<file path="src/rtl/mux_arbiter2.sv">
// mux_arbiter2: two-requester round-robin mux with a registered output stage.
// A three-state FSM owns the datapath; grants move on request drop or,
// optionally, after MAX_BURST beats.
// Optional feature macro: MUX_ARBITER2_BURST_LIMIT_EN (burst limiting).
//
// state      | meaning
// -----------+---------------------------------------------
// ST_IDLE    | no owner, waiting for a request
// ST_SERVE0  | requester 0 owns the datapath
// ST_SERVE1  | requester 1 owns the datapath
module mux_arbiter2 #(
    parameter int WIDTH     = 8,
    parameter int MAX_BURST = 4
) (
    input  logic             Clock,
    input  logic             Reset,
    input  logic             Req0,
    input  logic             Req1,
    input  logic [WIDTH-1:0] Input0,
    input  logic [WIDTH-1:0] Input1,
    output logic             Ack0,
    output logic             Ack1,
    output logic             Selector,
    output logic             OutValid,
    input  logic             OutReady,
    output logic [WIDTH-1:0] Output,
    output logic             OutSource
);

    localparam logic [1:0] ST_IDLE   = 2'd0;
    localparam logic [1:0] ST_SERVE0 = 2'd1;
    localparam logic [1:0] ST_SERVE1 = 2'd2;

    if (MAX_BURST < 1 || MAX_BURST > 255) begin : g_bad_max_burst
        $error("mux_arbiter2: MAX_BURST must be in 1..255");
    end

    logic [1:0]       state_q, state_d;
    logic             last_grant_q, last_grant_d;
    logic             out_valid_q, out_valid_d;
    logic [WIDTH-1:0] out_data_q, out_data_d;
    logic             out_src_q, out_src_d;
    logic             can_accept;
    logic             enter0, enter1;

`ifdef MUX_ARBITER2_BURST_LIMIT_EN
    localparam logic [7:0] MAX_BURST_C = 8'(MAX_BURST);
    logic [7:0] beat_count_q, beat_count_d;
`endif

    // Handshake: acks come straight from the owner state and downstream space.
    always_comb begin
        can_accept = !out_valid_q || OutReady;
        Ack0       = (state_q == ST_SERVE0) && Req0 && can_accept;
        Ack1       = (state_q == ST_SERVE1) && Req1 && can_accept;
        Selector   = (state_q == ST_SERVE1);
        OutValid   = out_valid_q;
        Output     = out_data_q;
        OutSource  = out_src_q;
    end

    // Next owner: round-robin on contention, hand-off on request drop or burst end.
    always_comb begin
        state_d      = state_q;
        last_grant_d = last_grant_q;
        enter0       = 1'b0;
        enter1       = 1'b0;
`ifdef MUX_ARBITER2_BURST_LIMIT_EN
        beat_count_d = beat_count_q;
`endif
        unique case (state_q)
            ST_IDLE: begin
                // last_grant_q=1 means requester 0 is next in line.
                enter0 = Req0 && (!Req1 || last_grant_q);
                enter1 = Req1 && (!Req0 || !last_grant_q);
            end
            ST_SERVE0: begin
                if (!Req0) begin
                    enter1 = Req1;
                    if (!Req1) state_d = ST_IDLE;
                end else if (Ack0) begin
`ifdef MUX_ARBITER2_BURST_LIMIT_EN
                    if (beat_count_q != MAX_BURST_C) beat_count_d = beat_count_q + 8'd1;
                    enter1 = (beat_count_d == MAX_BURST_C) && Req1;
`endif
                end
            end
            ST_SERVE1: begin
                if (!Req1) begin
                    enter0 = Req0;
                    if (!Req0) state_d = ST_IDLE;
                end else if (Ack1) begin
`ifdef MUX_ARBITER2_BURST_LIMIT_EN
                    if (beat_count_q != MAX_BURST_C) beat_count_d = beat_count_q + 8'd1;
                    enter0 = (beat_count_d == MAX_BURST_C) && Req0;
`endif
                end
            end
            default: state_d = ST_IDLE;
        endcase
        if (enter0) begin
            state_d      = ST_SERVE0;
            last_grant_d = 1'b0;
`ifdef MUX_ARBITER2_BURST_LIMIT_EN
            beat_count_d = 8'd0;
`endif
        end else if (enter1) begin
            state_d      = ST_SERVE1;
            last_grant_d = 1'b1;
`ifdef MUX_ARBITER2_BURST_LIMIT_EN
            beat_count_d = 8'd0;
`endif
        end
    end

    // Output stage: load on ack, drain on ready, otherwise hold.
    always_comb begin
        out_valid_d = out_valid_q;
        out_data_d  = out_data_q;
        out_src_d   = out_src_q;
        if (Ack0) begin
            out_valid_d = 1'b1;
            out_data_d  = Input0;
            out_src_d   = 1'b0;
        end else if (Ack1) begin
            out_valid_d = 1'b1;
            out_data_d  = Input1;
            out_src_d   = 1'b1;
        end else if (OutReady) begin
            out_valid_d = 1'b0;
        end
    end

    // State and output registers; reset discards any held beat.
    always_ff @(posedge Clock or posedge Reset) begin
        if (Reset) begin
            state_q      <= ST_IDLE;
            last_grant_q <= 1'b1;
            out_valid_q  <= 1'b0;
            out_data_q   <= '0;
            out_src_q    <= 1'b0;
`ifdef MUX_ARBITER2_BURST_LIMIT_EN
            beat_count_q <= 8'd0;
`endif
        end else begin
            state_q      <= state_d;
            last_grant_q <= last_grant_d;
            out_valid_q  <= out_valid_d;
            out_data_q   <= out_data_d;
            out_src_q    <= out_src_d;
`ifdef MUX_ARBITER2_BURST_LIMIT_EN
            beat_count_q <= beat_count_d;
`endif
        end
    end

endmodule

</file>
<file path="config.mk">
export PLATFORM = asap7
export DESIGN_NAME = mux_arbiter2
export DESIGN_NICKNAME = d
export VERILOG_FILES = /design/src/rtl/mux_arbiter2.sv
export SDC_FILE = /design/constraint.sdc
export NUM_CORES = 1
export LEC_CHECK = 0
export CAP_MARGIN = 10
export CORE_ASPECT_RATIO = 1.1
export CORE_MARGIN = 1
export CORE_UTILIZATION = 47
export CORNER = WC
export DETAILED_ROUTE_END_ITERATION = 10
export DONT_BUFFER_PORTS = 1
export PLACE_DENSITY = 0.7
export SETUP_SLACK_MARGIN = 30.0
export SYNTH_ARGS = -nofsm -noshare
export SYNTH_HDL_FRONTEND = slang
export SYNTH_SLANG_ARGS = --single-unit
</file>
<file path="constraint.sdc">
# times in ps, capacitances in fF
create_clock -name Clock -period 530 [get_ports Clock]
set_clock_uncertainty 10 [all_clocks]
set_input_delay 26.5 -clock Clock [delete_from_list [all_inputs] [get_ports Clock]]
set_output_delay 26.5 -clock Clock [all_outputs]
set_load 5 [all_outputs]
</file>
# After elaboration in Yosys (flattened, before gate mapping)
# Index checks and enable logic that the tools add are counted.
# Widths: inputs -> output; s select.
dict set report word_totals {
  register_bits 13
  output_inout_bits 13
}
dict set report classes {
  n_eq_ne 7
  muxes 20
  n_reduce_logical 18
}
# cell count
set op_table {}
lappend op_table {{$mux 8} 2}
lappend op_table {{$mux 2} 6}
lappend op_table {{$mux 1} 9}
lappend op_table {{$ne 4x2->1 const B} 2}
lappend op_table {{$ne 4x4->1 const B} 2}
lappend op_table {{$logic_and 1x1->1} 6}
lappend op_table {{$pmux 2 s3} 1}
lappend op_table {{$reduce_and 5->1} 1}
lappend op_table {{$logic_not 1->1} 4}
lappend op_table {{$pmux 1 s2} 2}
lappend op_table {{$reduce_bool 2->1} 2}
lappend op_table {{$logic_or 1x1->1} 3}
lappend op_table {{$ne 3x3->1 const B} 1}
lappend op_table {{$reduce_bool 3->1} 1}
lappend op_table {{$eq 2x1->1 const B} 1}
lappend op_table {{$eq 2x2->1 const B} 1}
lappend op_table {{$logic_not 2->1} 1}

# Longest topological paths before layout
# Gate-level depths: netlist of run 1.
dict set report logic_depth {
  ltp_word 6
  mapped_depth 5
  mapped_depth_nobuf 5
}

# Least setup slack after synthesis of run 1
# Ideal clock, no wire load.
dict set report synth_timing {
  path_type {flip-flop to flip-flop}
  from {register state_q[0]}
  to {register out_data_q[0], in the netlist Output[0]}
  t_arrival_ps 285.7
  required_time_ps 484.1
  slack_ps 198.5
  path_stages_with_launch 5
  n_path_buf 0
  period_less_slack_ps 331.5
  cell_sequence {DFFASRHQNx1 > INVx2 > AND3x4 > OA21x2 > OA222x2}
}
dict set report synth_via {
  elab_chain_len 4
  elab_cells_between_ends 8
  classes_between {eq/ne (2); mux (1); reduce/logical (5)}
}
# element line
set synth_lines {}
lappend synth_lines {{from (decl)} 38} ;# logic [1:0] state_q, state_d;
lappend synth_lines {{from (signal assigned)} 146} ;# state_q <= state_d;
lappend synth_lines {{$eq 2x1->1 or $eq 2x2->1 (tied branches)} {54, 55}}
lappend synth_lines {{$logic_and 1x1->1 (on tied branches) (2 in series)} {54, 55}}
lappend synth_lines {{$mux 8 or $reduce_bool 2->1 (tied branches)} --}
lappend synth_lines {{to (signal assigned)} 149} ;# out_data_q <= out_data_d;
lappend synth_lines {{to (decl)} 41} ;# logic [WIDTH-1:0] out_data_q, out_data_d;
# Parallel ways exist; a longest one is shown, timed or not.
# A chain may end at the register's enable or synchronous reset.

# Worst setup path in the final report of run 1
dict set report layout_timing {
  from {register state_q[0]}
  to {output Ack1}
}
dict set report layout_via {
  elab_chain_len 3
}
# element line
set layout_lines {}
lappend layout_lines {{$eq 2x2->1} 55} ;# Ack1 = (state_q == ST_SERVE1) && Req1 && can_accept;
lappend layout_lines {{$logic_and 1x1->1 (2 in series)} 55}
lappend layout_lines {{to (decl)} 22} ;# output logic Ack1,
# Every way passes these cells.

==> results.toml, run 1 <==
[power_and_ir_drop]
p_per_area_nw_per_um2 = 7690
swShare_pct = 38.8
peakVddDrop_mv = 2.75
p_leak_nw = 122
internal_power_mw = 0.0647
p_comb_share_pct = 46.0
seqPwrFrac_pct = 36.6
p_switching_mw = 0.0411
pwr-share-clk_pct = 17.4

[critical_path]
critPathLaunch = "state_q[0]"
cp_top_family = "flip-flops"
path_buf_inv = 1
startpoint_type = "register"
critical_path_class = "reg -> out"
worstPathRequired_ps = 494
timing.rr.start = "state_q[1]"
worstSetupEndpointType = "output port"
cp.arrival_ps = 354
crit_slowest_cell = "DFFASRHQNx1"
max_stage_delay_ps = 136
critPathMaxFanout = 10
crit_chain = "AND3x4 -> NAND2x2 -> INVx1"

[sta]
clock.fmax_mhz = 2560
rsz0062_at_grt = "false"
relSlewSlack_pct = 67.4
tightest_slew_ps = 104
fin_crit_ps = 391
drv_slew = 0
hold_viol_final = 0
finalSetupTns_ps = 0
whs_ps = 2.98
setup_viol = 0
fin_crit_sh_pct = 73.7

[synth]
seq_area_frac_synth_pct = 52.6
ys_ff_latch = 13
async_flop_share_pct = 100
synth_common_cells = "INVx1, DFFASRHQNx1, OA222x2, INVx2"
synthDistinctLibCells = 18
yosys_warnings = 1
synth_cells = 58
synth.most_common_cell = "INVx1"
netlist.area_leader.share_pct = 52.6
syn_area_per_cell_um2 = 0.161
synth_top_area_cell = "DFFASRHQNx1"
synth-main-ff-cell = "DFFASRHQNx1"
yosys-top-cells-area = "DFFASRHQNx1, OA222x2, INVx1"
syn_area_um2 = 9.36

[finish]
fillers = 90
area_growth_pct = 47.2
diodes = 0
nets = 130
drive_gt1_share_pct = 53.7
fin_util_pct = 71.3

[cts]
h-tree-depth = 1
clkTransAtPathRegs_ps = 38
clock_latency_ps = 62
cts.sink_count = 13
postCtsSetupRepairBufs = 0
cts_buffers = 3
cts_buffer_depth = 2
cts_tree = "done"
cts-root-buf = "BUFx2"

[die]
initial_core_util_pct = 48.4
core_um2 = 19.3
die_w_um = 6.26
num_rows = 17
dieArea_um2 = 41.8
die_h_um = 6.68
io_pins = 34

[min_path]
min_path_type = "in -> async"

[route]
drc = 0
viasPerCell = 5.44
routed-via-count = 773
wl_m3_um = 96
drt_iter0_markers = 10
wl_per_cell_um = 1.50
routed_wl_um = 213
m2Wirelength_um = 63
drt-pass1-iter-count = 3
ant_nets = 0
wl_m4_um = 27

[place]
portBuffers = 0
place_hpwl_um = 142
place_congestion = 0.483

[job]
cap_violations = 0

[grt]
grt-ovfl-total = 0
grt_pass1_wl_um = 342
track_usage_pct = 6.94
grt_pass1_vias = 804
grt_max_degree = 13

[status]
outcome = "finished clean"
==> sequential cells by signal, summed over array words and instances, names as in the netlist <==
name          count
Output            8
state_q           2
OutSource         1
OutValid          1
last_grant_q      1
==> worst reg2reg max path, delay by kind of cell (launching register included) <==
| kind | cells | stage delay (ps) |
|---|---|---|
| AOI/OAI and AO/OA | 2 | 108 |
| buffers and inverters | 2 | 65 |
| DFF | 1 | 121 |
| and+or+nand+nor | 1 | 49 |
==> through the flow <==
stage	area (um^2)	power (mW)	setup WS [ps]	cells
2_1_floorplan	9.89	0.0753	198	70
3_3_place_gp	10.9	0.0780	188	104
3_5_place_dp	10.9	0.0783	186	104
4_1_cts	13.8	0.106	139	142
5_1_grt	13.8	0.109	128	142
6_report	13.8	0.106	139	142
==> area by class of cell <==
cell class | instances | area, um^2 | area share [%]
inverters | 17 | 0.787 | 5.71
clock buffers | 4 | 0.423 | 3.07
repair buffers | 34 | 2.48 | 18.0
tie cells | 13 | 0.569 | 4.13
multi-input cells | 27 | 3.60 | 26.1
well taps | 34 | 0.991 | 7.20
flip-flops and latches | 13 | 4.93 | 35.8
==> final timing paths <==
check	endpoint	slack (ps)	cells past startpoint
max	Ack1	139	3
min	last_grant_q	3	4
max reg2reg	Output[7]	151	5
min reg2reg	OutSource	76	1
max in group asynchronous	OutSource	420	5
min in group Clock	last_grant_q	9	4
==> placed cells by master, fill, tap and decap left out, types with 2 or more instances in the layout <==
cell type,netlist,layout
BUFx2,0,37
INVx1,14,14
DFFASRHQNx1,13,13
TIEHIx1,1,13
OA222x2,8,8
INVx2,3,3
AND3x4,2,2
OA21x2,2,2
NAND2x2,2,2
AO21x1,2,2
OAI21x1,2,2
AND2x2,2,2
==> per-layer routing <==
layer  track usage [%]  up-vias  share of wire [%]
M4                3.24       27                 13
M5                5.45        0                 12
M7                   0        -                  0
M6                   0        0                  0
M2                12.4      389                 30
M3                13.3       70                 45
M1                   -      287                  -
==> power by group through the flow <==
stage	combinational, mW	clock (mW)	sequential [mW]
2_1_floorplan	0.0366	0	0.0387
6_report	0.0488	0.0184	0.0388
4_1_cts	0.0485	0.0185	0.0386
5_1_grt	0.0505	0.0192	0.0392
3_3_place_gp	0.0388	0	0.0392
3_5_place_dp	0.0390	0	0.0393
==> cells by family (layout without fill, tap and decap cells) <==
family | Yosys count | after routing | synth area share [%]
buffers and inverters | 17 | 55 | 8.41
AO/OA/AOI/OAI | 16 | 16 | 24.1
flip-flops | 13 | 13 | 52.6
AND/OR/NAND/NOR | 11 | 11 | 14.3
other | 1 | 13 | 0.467
==> repair_timing <==
action                    4_1_cts  5_1_grt
resized for setup               0        0
hold endpoints to repair       24        0
hold buffers                   34        0
Note: power is estimated with default switching activity, not from simulation.
==> run 2, diff against run 1 <==
Settings changed: PLACE_DENSITY 0.7 to 0.73.
Clock period 530 ps to 330 ps, I/O delays scaled along.
==> run 2 against run 1 <==
Register-to-register slack got worse by 150 ps. Clock power rose by 15%. Critical path type is now reg -> reg. Routed wire length grew 23%. Core utilization grew 10 points. Highest routed layer unchanged. Largest cell class unchanged. Power rose by 61%. Non-clock buffer count increased by 25. The flow now finishes with violations (negative setup slack).
==> results.toml, run 2 (same netlist as run 1, synthesis figures left out) <==
[power_and_ir_drop]
peakVddDrop_mv = 4.25
swShare_pct = 40.0
seqPwrFrac_pct = 36.0
p_comb_share_pct = 51.6
p_leak_nw = 153
p_per_area_nw_per_um2 = 10800
p_switching_mw = 0.0683
pwr-share-clk_pct = 12.4
internal_power_mw = 0.102

[finish]
final_cell_mix = "BUFx2, DFFASRHQNx1, TIEHIx1, INVx1, OA222x2"
diodes = 0
seqCellArea_um2 = 4.93
drive_gt1_share_pct = 62.7
largest_reg_flops = 8
multi_input_area_um2 = 3.81
nets = 156
fillers = 86
area_growth_pct = 68.9
mostFrequentLayoutCell = "BUFx2"

[sta]
fin_crit_sh_pct = 101
clock.fmax_mhz = 3010
rsz0062_at_grt = "true"
drv_slew = 0
fin_crit_ps = 332
tightest_slew_ps = 83.9
setup_viol = 5
relSlewSlack_pct = 73.8
finalSetupTns_ps = -3.45
hold_viol_final = 0
fin_ws_ps = -1.71

[cts]
clkTransAtPathRegs_ps = 36
cts.sink_count = 13
cts_tree = "done"
clock_latency_ps = 60
cts-root-buf = "BUFx2"
cts_buffer_depth = 2
cts_buffers = 3
h-tree-depth = 1

[critical_path]
crit_slowest_cell = "DFFASRHQNx1"
timing.rr.start = "state_q[1]"
worstPathRequired_ps = 354
critical_path_class = "reg -> reg"
max_stage_delay_ps = 114
critPathMaxFanout = 8
worstSetupEndpointType = "register"
crit_chain = "INVx2 -> AND3x4 -> OA21x2 -> OA222x2"
startpoint_type = "register"
r2r_slack_ps = -2
cp.arrival_ps = 355
r2r_end = "Output[0]"
r2r_cells = 4

[min_path]
min_path_type = "in -> reg"
worstHoldPathCells = 2
hold_start = "Req1"
min_to = "OutValid"

[grt]
grt_pass1_wl_um = 406
grt_pass1_vias = 898
grt-ovfl-total = 0
track_usage_pct = 8.34
grt_max_degree = 13

[status]
failed_checks = "negative setup slack"
outcome = "complete, but fails checks"

[route]
m2Wirelength_um = 71
drt_iter0_markers = 25
drc = 0
routed_wl_um = 262
wl_m3_um = 133
top_layer_used = "M5"
drt-pass1-iter-count = 4
wl_per_cell_um = 1.56
ant_nets = 0
routed-via-count = 918
viasPerCell = 5.46
wl_m4_um = 37

[place]
place_hpwl_um = 159
portBuffers = 0
post-place-ws_ps = 8.72
place_congestion = 0.496

[die]
die_w_um = 6.26
dieArea_um2 = 41.8
die_h_um = 6.68
io_pins = 34
initial_core_util_pct = 48.4
num_rows = 17
core_um2 = 19.3

[job]
cap_violations = 0
-- run 2: power by group through the flow --
stage / sequential (mW) / combinational [mW] / clock [mW]
2_1_floorplan: 0.0621 / 0.0589 / 0
3_3_place_gp: 0.0622 / 0.0751 / 0
3_5_place_dp: 0.0625 / 0.0759 / 0
4_1_cts: 0.0616 / 0.0864 / 0.0212
5_1_grt: 0.0622 / 0.0910 / 0.0226
6_report: 0.0615 / 0.0880 / 0.0211
-- run 2: worst max-delay path, delay by kind of cell, from the launching register on --
kind	cells	cell delay (ps)
compound gates	2	111
flops	1	114
buf+inv	1	23
simple gates	1	47
-- run 2: worst max path at each step --
| stage | from | end | cells after the start |
|---|---|---|---|
| after floorplan | state_q[0] | Output[0] | 4 |
| after global placement | state_q[1] | Output[0] | 4 |
| after detailed placement | state_q[1] | Output[1] | 4 |
| after CTS | state_q[1] | Output[0] | 4 |
| after global routing | state_q[0] | Ack0 | 5 |
| final | state_q[1] | Output[0] | 4 |
-- run 2: routing by layer --
metal	track usage, %	vias up
M3	16.9	86
M7	0	-
M1	-	340
M5	4.71	0
M4	3.46	25
M2	15.9	467
M6	0	0
-- run 2: cell type report --
type	instances	area share (%)
timing repair buffer	59	27.8
multi-input combinational	28	24.1
tap	34	6.27
clock buffer	4	1.85
sequential	13	31.2
tie	13	3.60
inverter	17	5.26
-- run 2: timing repair --
item                                    in CTS  in global routing
endpoints found under the setup margin      11                 12
hold endpoints to repair                    26                  1
pin swaps                                    5                  5
gates resized for setup                      8                  0
hold buffers                                41                  3
gates cloned                                 1                  0
setup buffers                                3                  0
-- run 2: through the flow --
stage | hold slack (ps) | instances | total power, mW | util [%] | area [um^2]
6_report | 7.62 | 168 | 0.171 | 81.7 | 15.8
5_1_grt | 4.72 | 168 | 0.176 | 81.7 | 15.8
4_1_cts | -39.2 | 165 | 0.169 | 80.6 | 15.6
3_5_place_dp | 17.4 | 116 | 0.138 | 60.9 | 11.8
3_3_place_gp | 17.3 | 116 | 0.137 | 60.9 | 11.8
2_1_floorplan | 15.3 | 70 | 0.121 | - | 9.90
==> run 3, diff against run 2 <==
Settings changed: CORE_UTILIZATION 47 to 53, PLACE_DENSITY 0.73 to 0.79, TNS_END_PERCENT set to 50.
==> run 3 against run 2 <==
Setup slack got worse by 14 ps. Power rose by 7.9%. Design area up 1.8%. Critical path type unchanged. Sequential cell count did not move. The flow still finishes with violations (negative setup slack).
==> results.toml, run 3 (same netlist as run 1, synthesis figures left out) <==
[sta]
setup_viol = 9
drv_slew = 0
fin_crit_ps = 346
fin_ws_ps = -15.8
tightest_slew_ps = 85.2
rsz0062_at_grt = "true"
fin_crit_sh_pct = 105
clock.fmax_mhz = 2890
hold_viol_final = 0
relSlewSlack_pct = 73.4

[finish]
area_growth_pct = 71.8
drive_gt1_share_pct = 64.0
layoutNonFillerInstCount = 168
mostFrequentLayoutCell = "BUFx2"
fillers = 41
multi_input_area_um2 = 3.66
largest_reg_flops = 8
final_cell_mix = "BUFx2, DFFASRHQNx1, TIEHIx1, INVx1, OA222x2"
diodes = 0
nets = 158
seqCellArea_um2 = 4.93
fin_util_pct = 94.4

[route]
drt-pass1-iter-count = 3
drt_iter0_markers = 22
ant_nets = 0
wl_per_cell_um = 2.05
viasPerCell = 5.97
routed_wl_um = 344
routed-via-count = 1003
drc = 0

[die]
num_rows = 16
dieArea_um2 = 38.5
die_w_um = 6.01
initial_core_util_pct = 55.0
io_pins = 34
die_h_um = 6.41
core_um2 = 17.0

[critical_path]
worstPathRequired_ps = 358
timing.rr.start = "state_q[0]"
critPathLaunch = "state_q[0]"
worstSetupEndpointType = "register"
critPathMaxFanout = 8
critical_path_class = "reg -> reg"
cp.arrival_ps = 374
startpoint_type = "register"

[grt]
grt-ovfl-total = 0
track_usage_pct = 10.0
grt_pass1_vias = 989
grt_pass1_wl_um = 466
grt_max_degree = 13

[power_and_ir_drop]
p_leak_nw = 165
peakVddDrop_mv = 4.29
p_per_area_nw_per_um2 = 11400
total_power_mw = 0.184

[min_path]
min_path_type = "in -> reg"
hold_start = "Input0[1]"

[cts]
cts_tree = "done"
cts_buffers = 3
clkTransAtPathRegs_ps = 42
cts_buffer_depth = 2
cts-root-buf = "BUFx2"
cts.sink_count = 13
h-tree-depth = 1
clock_latency_ps = 64

[place]
place_congestion = 0.489
portBuffers = 0
place_hpwl_um = 157
dpl.cell_count = 114

[status]
outcome = "complete, but fails checks"
failed_checks = "negative setup slack"

[job]
cap_violations = 0
## run 3: timing repair
action / CTS / global route
hold endpoints to repair: 25 / 2
setup buffers: 5 / 1
hold buffers: 40 / 4
pin swaps: 8 / 6
setup endpoints to repair: 11 / 13
gates resized for setup: 9 / 0
## run 3: final cells by class
type                            instances  share of cell area, %
Sequential cell                        13                   30.6
Timing Repair Buffer                   62                   29.6
Multi-Input combinational cell         27                   22.8
Tap cell                               32                   5.80
Inverter                               17                   5.08
Tie cell                               13                   3.54
Clock buffer                            4                   2.63
## run 3: worst max-delay path: stages (launching register included)
cell and delay, ps:
DFFASRHQNx1 114, INVx2 21, AND3x4 45, BUFx6f 26
OA21x2 47, OA222x2 58
## run 3: final timing paths
path	end	slack [ps]	depth (start not counted)
min	Output[1]	5	3
min in group asynchronous	last_grant_q	11	5
max reg2reg	Output[6]	-16	5
max	Output[6]	-16	5
max in group asynchronous	state_q[1]	240	5
min reg2reg	OutSource	77	1
## run 3: per-stage QoR
step,cell area [um^2],hold slack (ps),setup TNS (ps),setup WS [ps]
finish,16.1,4.69,-129,-15.8
global route,16.1,3.47,-164,-19.4
CTS,15.7,-41.1,-87.7,-11.1
detailed placement,11.7,16.7,0,6.68
global placement,11.7,17.3,0,13.7
floorplan,9.89,15.3,-6.39,-0.798
## run 3: metal layers
metal	GRT usage, %	vias up	wire (um)
M7	0	-	0
M6	0	0	0
M5	4.58	0	19
M4	2.95	26	54
M3	22.9	121	182
M2	17.9	513	87
M1	-	343	-
## run 3: power breakdown
group	switching (mW)	internal [mW]	total, mW
clock network	0.0130	0.0172	0.0302
logic	0.0530	0.0382	0.0912
registers	0.00757	0.0551	0.0627
total	0.0735	0.110	0.184
